**src/rtl/pifo_pkg.sv**
```systemverilog
// Shared types and default widths for the PIFO register driver.
package pifo_pkg;

   localparam int L2_REG_WIDTH_DEF = 4;
   localparam int RANK_WIDTH_DEF   = 16;
   localparam int META_WIDTH_DEF   = 12;
   localparam int CNT_WIDTH_DEF    = 32;

   typedef enum logic {
      IDLE = 1'b0,
      HOLD = 1'b1
   } state_t;

   typedef struct packed {
      logic [RANK_WIDTH_DEF-1:0] rank;
      logic [META_WIDTH_DEF-1:0] meta;
   } entry_t;

endpackage

```
**src/rtl/pifo_reg_driver_if.sv**
```systemverilog
// Stream-side and PIFO-side signals of the PIFO register driver.
interface pifo_reg_driver_if
   import pifo_pkg::*;
#(
   parameter int L2_REG_WIDTH = L2_REG_WIDTH_DEF,
   parameter int RANK_WIDTH   = RANK_WIDTH_DEF,
   parameter int META_WIDTH   = META_WIDTH_DEF,
   parameter int CNT_WIDTH    = CNT_WIDTH_DEF
);
   logic                    enq_valid;
   logic                    enq_ready;
   logic [RANK_WIDTH-1:0]   enq_rank;
   logic [META_WIDTH-1:0]   enq_meta;
   logic                    deq_valid;
   logic                    deq_ready;
   logic [RANK_WIDTH-1:0]   deq_rank;
   logic [META_WIDTH-1:0]   deq_meta;
   logic                    drop_valid;
   logic [RANK_WIDTH-1:0]   drop_rank;
   logic [META_WIDTH-1:0]   drop_meta;
   logic [CNT_WIDTH-1:0]    drop_cnt;
   logic                    pifo_insert;
   logic                    pifo_remove;
   logic [RANK_WIDTH-1:0]   pifo_rank_in;
   logic [META_WIDTH-1:0]   pifo_meta_in;
   logic                    pifo_full;
   logic                    pifo_valid_out;
   logic                    pifo_max_valid_out;
   logic [RANK_WIDTH-1:0]   pifo_rank_out;
   logic [META_WIDTH-1:0]   pifo_meta_out;
   logic [RANK_WIDTH-1:0]   pifo_max_rank_out;
   logic [META_WIDTH-1:0]   pifo_max_meta_out;
   logic [L2_REG_WIDTH:0]   pifo_num_entries;

   // slave: the driver block; master: scheduler plus PIFO register side
   modport slave (
      input  enq_valid, enq_rank, enq_meta, deq_ready,
      output enq_ready, deq_valid, deq_rank, deq_meta,
      output drop_valid, drop_rank, drop_meta, drop_cnt,
      output pifo_insert, pifo_remove, pifo_rank_in, pifo_meta_in,
      input  pifo_full, pifo_valid_out, pifo_max_valid_out,
      input  pifo_rank_out, pifo_meta_out, pifo_max_rank_out, pifo_max_meta_out,
      input  pifo_num_entries
   );

   modport master (
      output enq_valid, enq_rank, enq_meta, deq_ready,
      input  enq_ready, deq_valid, deq_rank, deq_meta,
      input  drop_valid, drop_rank, drop_meta, drop_cnt,
      input  pifo_insert, pifo_remove, pifo_rank_in, pifo_meta_in,
      output pifo_full, pifo_valid_out, pifo_max_valid_out,
      output pifo_rank_out, pifo_meta_out, pifo_max_rank_out, pifo_max_meta_out,
      output pifo_num_entries
   );

endinterface

```
**src/rtl/pifo_rr_arb2.sv**
```systemverilog
// Two-requester round-robin grant; req[0] is dequeue, req[1] is enqueue.
module pifo_rr_arb2 (
   input  logic       clk,
   input  logic       rst,
   input  logic [1:0] req,
   input  logic       upd,
   output logic [1:0] gnt,
   output logic       rr
);

   assign gnt[0] = req[0] && (!req[1] || !rr);
   assign gnt[1] = req[1] && (!req[0] ||  rr);

   // after a grant, priority moves to the other requester
   always_ff @(posedge clk) begin
      if (rst)      rr <= 1'b0;
      else if (upd) rr <= gnt[0];
   end

endmodule

```
**src/rtl/pifo_reg_driver.sv**
```systemverilog
// Drives one PIFO register from enqueue/dequeue streams with command spacing
// and full-register evict/drop handling.
//
//   state | meaning
//   IDLE  | commands may be issued to the PIFO
//   HOLD  | one-cycle gap after insert/remove; no commands, streams stalled
module pifo_reg_driver
   import pifo_pkg::*;
#(
   parameter int L2_REG_WIDTH = L2_REG_WIDTH_DEF,
   parameter int RANK_WIDTH   = RANK_WIDTH_DEF,
   parameter int META_WIDTH   = META_WIDTH_DEF,
   parameter int CNT_WIDTH    = CNT_WIDTH_DEF
) (
   input  logic              clk,
   input  logic              rst,
   pifo_reg_driver_if.slave  bus
);

   localparam logic [L2_REG_WIDTH:0] CAP = (L2_REG_WIDTH+1)'(2**L2_REG_WIDTH);

   state_t                state, state_nxt;
   logic                  idle, full, stall;
   logic                  deq_req, enq_req, deq_gnt, enq_gnt, rr;
   logic                  ins, rem, evict, drop_in;
   logic                  drop_q;
   logic [RANK_WIDTH-1:0] drop_rank_q;
   logic [META_WIDTH-1:0] drop_meta_q;
   logic [CNT_WIDTH-1:0]  cnt_q;

   // outputs are forced to their reset values while rst is high
   assign idle    = (state == IDLE) && !rst;
   assign full    = bus.pifo_full || (bus.pifo_num_entries == CAP);
   assign stall   = full && !bus.pifo_max_valid_out;
   assign deq_req = idle && bus.pifo_valid_out && bus.deq_ready;
   assign enq_req = idle && bus.enq_valid && !stall;

   pifo_rr_arb2 u_arb (
      .clk (clk),
      .rst (rst),
      .req ({enq_req, deq_req}),
      .upd (deq_gnt || enq_gnt),
      .gnt ({enq_gnt, deq_gnt}),
      .rr  (rr)
   );

   always_comb begin
      state_nxt = state;
      ins       = 1'b0;
      rem       = 1'b0;
      evict     = 1'b0;
      drop_in   = 1'b0;
      case (state)
         IDLE: begin
            if (deq_gnt) begin
               rem = 1'b1;
            end else if (enq_gnt) begin
               if (!full) begin
                  ins = 1'b1;
               end else if (bus.enq_rank < bus.pifo_max_rank_out) begin
                  ins   = 1'b1;
                  evict = 1'b1;
               end else begin
                  drop_in = 1'b1;
               end
            end
            if (ins || rem) state_nxt = HOLD;
         end
         HOLD:    state_nxt = IDLE;
         default: state_nxt = IDLE;
      endcase
   end

   always_ff @(posedge clk) begin
      if (rst) begin
         state  <= IDLE;
         drop_q <= 1'b0;
         cnt_q  <= '0;
      end else begin
         state  <= state_nxt;
         drop_q <= evict || drop_in;
         if ((evict || drop_in) && (cnt_q != '1)) cnt_q <= cnt_q + 1'b1;
      end
   end

   // evict reports the displaced maximum; a rejected enqueue reports itself
   always_ff @(posedge clk) begin
      if (evict) begin
         drop_rank_q <= bus.pifo_max_rank_out;
         drop_meta_q <= bus.pifo_max_meta_out;
      end else if (drop_in) begin
         drop_rank_q <= bus.enq_rank;
         drop_meta_q <= bus.enq_meta;
      end
   end

   assign bus.enq_ready    = idle && !stall && !(deq_req && !rr);
   assign bus.deq_valid    = idle && bus.pifo_valid_out;
   assign bus.deq_rank     = bus.pifo_rank_out;
   assign bus.deq_meta     = bus.pifo_meta_out;
   assign bus.drop_valid   = drop_q && !rst;
   assign bus.drop_rank    = drop_rank_q;
   assign bus.drop_meta    = drop_meta_q;
   assign bus.drop_cnt     = cnt_q;
   assign bus.pifo_insert  = ins;
   assign bus.pifo_remove  = rem;
   assign bus.pifo_rank_in = bus.enq_rank;
   assign bus.pifo_meta_in = bus.enq_meta;

endmodule

```
**src/flat_wrapper.sv**
```systemverilog
// flat-port wrapper written by rule: the top's interface ports become plain ports
module pifo_reg_driver_flat import pifo_pkg::*;
#(
   parameter int L2_REG_WIDTH = L2_REG_WIDTH_DEF,
   parameter int RANK_WIDTH   = RANK_WIDTH_DEF,
   parameter int META_WIDTH   = META_WIDTH_DEF,
   parameter int CNT_WIDTH    = CNT_WIDTH_DEF
)
  (clk, rst, bus_enq_valid, bus_enq_rank, bus_enq_meta, bus_deq_ready, bus_enq_ready, bus_deq_valid, bus_deq_rank, bus_deq_meta, bus_drop_valid, bus_drop_rank, bus_drop_meta, bus_drop_cnt, bus_pifo_insert, bus_pifo_remove, bus_pifo_rank_in, bus_pifo_meta_in, bus_pifo_full, bus_pifo_valid_out, bus_pifo_max_valid_out, bus_pifo_rank_out, bus_pifo_meta_out, bus_pifo_max_rank_out, bus_pifo_max_meta_out, bus_pifo_num_entries);
  pifo_reg_driver_if #(.L2_REG_WIDTH(L2_REG_WIDTH), .RANK_WIDTH(RANK_WIDTH), .META_WIDTH(META_WIDTH), .CNT_WIDTH(CNT_WIDTH)) bus_i ();
  input  logic clk;
  input  logic rst;
  input wire logic [$bits(bus_i.enq_valid)-1:0] bus_enq_valid;
  input wire logic [$bits(bus_i.enq_rank)-1:0] bus_enq_rank;
  input wire logic [$bits(bus_i.enq_meta)-1:0] bus_enq_meta;
  input wire logic [$bits(bus_i.deq_ready)-1:0] bus_deq_ready;
  output wire logic [$bits(bus_i.enq_ready)-1:0] bus_enq_ready;
  output wire logic [$bits(bus_i.deq_valid)-1:0] bus_deq_valid;
  output wire logic [$bits(bus_i.deq_rank)-1:0] bus_deq_rank;
  output wire logic [$bits(bus_i.deq_meta)-1:0] bus_deq_meta;
  output wire logic [$bits(bus_i.drop_valid)-1:0] bus_drop_valid;
  output wire logic [$bits(bus_i.drop_rank)-1:0] bus_drop_rank;
  output wire logic [$bits(bus_i.drop_meta)-1:0] bus_drop_meta;
  output wire logic [$bits(bus_i.drop_cnt)-1:0] bus_drop_cnt;
  output wire logic [$bits(bus_i.pifo_insert)-1:0] bus_pifo_insert;
  output wire logic [$bits(bus_i.pifo_remove)-1:0] bus_pifo_remove;
  output wire logic [$bits(bus_i.pifo_rank_in)-1:0] bus_pifo_rank_in;
  output wire logic [$bits(bus_i.pifo_meta_in)-1:0] bus_pifo_meta_in;
  input wire logic [$bits(bus_i.pifo_full)-1:0] bus_pifo_full;
  input wire logic [$bits(bus_i.pifo_valid_out)-1:0] bus_pifo_valid_out;
  input wire logic [$bits(bus_i.pifo_max_valid_out)-1:0] bus_pifo_max_valid_out;
  input wire logic [$bits(bus_i.pifo_rank_out)-1:0] bus_pifo_rank_out;
  input wire logic [$bits(bus_i.pifo_meta_out)-1:0] bus_pifo_meta_out;
  input wire logic [$bits(bus_i.pifo_max_rank_out)-1:0] bus_pifo_max_rank_out;
  input wire logic [$bits(bus_i.pifo_max_meta_out)-1:0] bus_pifo_max_meta_out;
  input wire logic [$bits(bus_i.pifo_num_entries)-1:0] bus_pifo_num_entries;
  assign bus_i.enq_valid = bus_enq_valid;
  assign bus_i.enq_rank = bus_enq_rank;
  assign bus_i.enq_meta = bus_enq_meta;
  assign bus_i.deq_ready = bus_deq_ready;
  assign bus_enq_ready = bus_i.enq_ready;
  assign bus_deq_valid = bus_i.deq_valid;
  assign bus_deq_rank = bus_i.deq_rank;
  assign bus_deq_meta = bus_i.deq_meta;
  assign bus_drop_valid = bus_i.drop_valid;
  assign bus_drop_rank = bus_i.drop_rank;
  assign bus_drop_meta = bus_i.drop_meta;
  assign bus_drop_cnt = bus_i.drop_cnt;
  assign bus_pifo_insert = bus_i.pifo_insert;
  assign bus_pifo_remove = bus_i.pifo_remove;
  assign bus_pifo_rank_in = bus_i.pifo_rank_in;
  assign bus_pifo_meta_in = bus_i.pifo_meta_in;
  assign bus_i.pifo_full = bus_pifo_full;
  assign bus_i.pifo_valid_out = bus_pifo_valid_out;
  assign bus_i.pifo_max_valid_out = bus_pifo_max_valid_out;
  assign bus_i.pifo_rank_out = bus_pifo_rank_out;
  assign bus_i.pifo_meta_out = bus_pifo_meta_out;
  assign bus_i.pifo_max_rank_out = bus_pifo_max_rank_out;
  assign bus_i.pifo_max_meta_out = bus_pifo_max_meta_out;
  assign bus_i.pifo_num_entries = bus_pifo_num_entries;
  pifo_reg_driver #(.L2_REG_WIDTH(L2_REG_WIDTH), .RANK_WIDTH(RANK_WIDTH), .META_WIDTH(META_WIDTH), .CNT_WIDTH(CNT_WIDTH)) u_core (.clk(clk), .rst(rst), .bus(bus_i));
endmodule
```
**config.mk**
```make
export PLATFORM = asap7
export DESIGN_NAME = pifo_reg_driver_flat
export DESIGN_NICKNAME = d
export VERILOG_FILES = /design/src/rtl/pifo_pkg.sv /design/src/rtl/pifo_reg_driver_if.sv /design/src/rtl/pifo_rr_arb2.sv /design/src/rtl/pifo_reg_driver.sv /design/src/flat_wrapper.sv
export SDC_FILE = /design/constraint.sdc
export NUM_CORES = 1
export LEC_CHECK = 0
export BUFFER_PORTS_ARGS = -buffer_cell BUFx4_ASAP7_75t_R
export CAP_MARGIN = 25
export CORE_ASPECT_RATIO = 1.4
export CORE_MARGIN = 1.2
export CORE_UTILIZATION = 31
export CORNER = WC
export CTS_BUF_LIST = BUFx8_ASAP7_75t_R BUFx16f_ASAP7_75t_R
export DETAILED_ROUTE_END_ITERATION = 16
export GPL_TIMING_DRIVEN = 0
export PLACE_DENSITY_LB_ADDON = 0.3
export SYNTH_ARGS = -nofsm -noshare
export SYNTH_HDL_FRONTEND = slang
export SYNTH_SLANG_ARGS = --single-unit
```
**constraint.sdc**
```tcl
# times in ps, capacitances in fF
create_clock -name clk -period 570 [get_ports clk]
set_input_delay 114 -clock clk [delete_from_list [all_inputs] [get_ports clk]]
set_output_delay 114 -clock clk [all_outputs]
set_load 10 [all_outputs]
```
==> results.cfg <==
[clocking]
clk_latency_ps = 75
cts_buffers = 9
clock_sinks = 63
clk_path_buf_depth = 2
cts-root-buf = BUFx8
cts_tree = done
cts_max_level = 3
clk_pin_slew_ps = 22

[power]
clock_power_share = 0.253
leakagePower_nw = 1200
p_comb_frac = 0.394
swShare = 0.367
switchingPower_mw = 0.139
ir_worst_vdd_mv = 1.02
power.density_nw_per_um2 = 4400
internal-power_mw = 0.237
p_seq_frac = 0.353
total_power_mw = 0.377

[synthesis]
yosysTopAreaCell = DFFHQNx1
synth.area.top_cells = DFFHQNx1 32%, AOI221x1 9.8%, BUFx2 9.6%
synth_nets = 587
synth_compound_area_frac = 0.186
yosys.cell_types.count = 38
yosys_warnings = 1
synth_comb_area_leader = simple AND/OR/NAND/NOR gates
synth.yosys.seq_area_share = 0.316
synthAdderAreaFrac = 0.00676
synth_top_cell_area_share = 0.316
synthArstFlopShare = 0
synth-simple-area-share = 0.244
synthCells = 491
ys.flop_type = DFFHQNx1
postSynthAreaPerCell_um2 = 0.119
synth-seq-cells = 63
synthesis.area_um2 = 58.2
synthXorXnorAreaFrac = 0.0614

[drt]
wirelength_mm = 1.62
drc = 0
drtPass1Iterations = 4
wire_per_inst_um = 1.95
antenna_left = 0
dr.max_layer_used = M5
wl_m2_um = 516
vias = 4921
m4_wirelength_um = 186
viasPerCell = 5.93
wl_m3_um = 795
drt_iter0_drc = 50

[floorplan]
die_area_um2 = 260
die_w_um = 14.0
ioPinCount = 217
die_height_um = 18.6
rows = 59
start_util = 0.318
core_area_um2 = 183

[timing]
setup_viol = 1
worst_pin_slew_ps = 108
finalHoldViolations = 0
layout_min_cycle_time_ps = 611
fmax_ghz = 1.64
period_share = 1.07
fin_skew_ps = 4.41
final.setup.worst_slack_ps = -41.2
slew_headroom = 0.663
rsz0062_at_grt = yes
slew_viol_final = 0
setup-tns-final_ps = -41.2

[finish]
fin_nets = 804
multi_input_comb_area_um2 = 29.0
finalInstanceArea_um2 = 85.8
num-fill-cells = 940
diodes = 0
regArea_um2 = 18.4
drive_gt1_frac = 0.537
syn_to_final_growth_pct = 47.4
instances_no_fill = 830

[worst_setup_path]
critical_path.cell_chain = BUFx4f, XNOR2x2, OA211x2, OA211x2, OA211x2, AOI211x1, AO32x1, BUFx12
cp.required_ps = 456
critical_path_class = in2out
cpMaxStageDelayCell = OA211x2
start_kind = input pin
critPathCaptureType = output pin
critPathMaxStageDelay_ps = 59
path_common_cell = OA211x2
cp.arrival_ps = 497
cp_max_fo = 2

[worst_hold_path]
hold_class = in2reg

[placement]
placed_cell_area_um2 = 81.0
place_hpwl_mm = 1.35
portBuffers = 188
gp_congestion = 0.524
pre_cts_slack_ps = -97.4
place_inst = 797

[run]
max_cap_violations = 0

[grt]
grt_max_degree = 11
grt_util_all_layers = 0.0747
first_global_vias = 5157
overflow = 0
grt_pass1_wl_mm = 2.48

[outcome]
violations = setup timing
outcome = finished, violations left
cell usage after synthesis (4+ instances only):
cell        n
AO21x1      4
NAND2x1     8
OR4x1       7
OR2x2       5
AND3x1     14
OR3x1      18
OA211x2    10
OR4x2       4
XNOR2x2    19
INVx1     104
NOR2x1     28
OAI21x1     9
BUFx2      77
AOI221x1   28
DFFHQNx1   63
AND2x2     23
AND4x1     28
layer usage:
metal,GRT usage,vias to the layer above
M7,0,-
M6,0,0
M5,0.0348,0
M4,0.0422,121
M3,0.161,352
M2,0.127,2453
M1,-,1995
placed cells by master (no fill, tap or decap), types with 14 or more instances in the layout:
cell type  Yosys  final
BUFx4          0    179
NOR2x1        28     28
AND4x1        28     28
INVx1        104    104
DFFHQNx1      63     63
XNOR2x2       19     19
BUFx2         77     90
AOI221x1      28     28
OR3x1         18     18
AND3x1        14     14
AND2x2        23     23
per-stage QoR:
stage	util	hold WS [ps]
after floorplan	-	85.1
after global placement	0.442	88.3
after detailed placement	0.442	87.0
after CTS	0.463	73.7
after global routing	0.468	77.6
final	0.468	75.8
final timing paths:
check / start / to / slack (ps) / depth (start not counted)
max: bus_pifo_max_rank_out[11] / bus_pifo_insert / -41 / 8
min: bus_enq_rank[14] / u_core.bus.drop_rank[14]$_DFFE_PP_ / 76 / 3
max reg2reg: u_core.bus.drop_cnt[0]$_SDFFE_PP0P_ / u_core.bus.drop_cnt[20]$_SDFFE_PP0P_ / 14 / 8
min reg2reg: u_core.bus.drop_meta[9]$_DFFE_PP_ / u_core.bus.drop_meta[9]$_DFFE_PP_ / 89 / 1
sequential cells by signal, indices dropped and copies added (netlist names):
register and count:
u_core.bus.drop_cnt 32, u_core.bus.drop_rank 16, u_core.bus.drop_meta 12, u_core.drop_q 1, u_core.state 1, u_core.u_arb.rr 1
power by group through the flow:
stage                     clock network, mW  registers [mW]  logic (mW)
after floorplan                           0           0.135      0.0997
after global placement                    0           0.137       0.147
after detailed placement                  0           0.137       0.147
after CTS                            0.0966           0.133       0.149
after global routing                 0.0994           0.134       0.154
final                                0.0953           0.133       0.149
cell families (layout without fill, tap and decap cells):
kind of cell	Yosys count	after routing
adders and majority gates	3	3
buffers and inverters	187	408
DFF	63	63
AOI/OAI and AO/OA	68	68
xor gates and xnor gates	22	22
and+or+nand+nor	148	148
critical path, delay by kind of cell:
kind | cells | cell delay (ps)
xor+xnor | 1 | 50
buf+inv | 2 | 67
compound gates | 5 | 264
layout make-up:
cell class,instances,area share
Buffer,82,0.0749
Clock buffer,11,0.0241
Clock inverter,4,0.00255
Inverter,104,0.0535
Multi-Input combinational cell,241,0.338
Sequential cell,63,0.214
Tap cell,118,0.0401
Timing Repair Buffer,207,0.252
timing repair:
| item | in CTS | in global routing |
|---|---|---|
| pin swaps | 12 | 13 |
| hold buffers | 0 | 0 |
| endpoints found under the setup margin | 6 | 24 |
| resized for setup | 20 | 8 |
| setup buffers | 11 | 8 |
No activity file was read; power rests on OpenSTA's default activity.
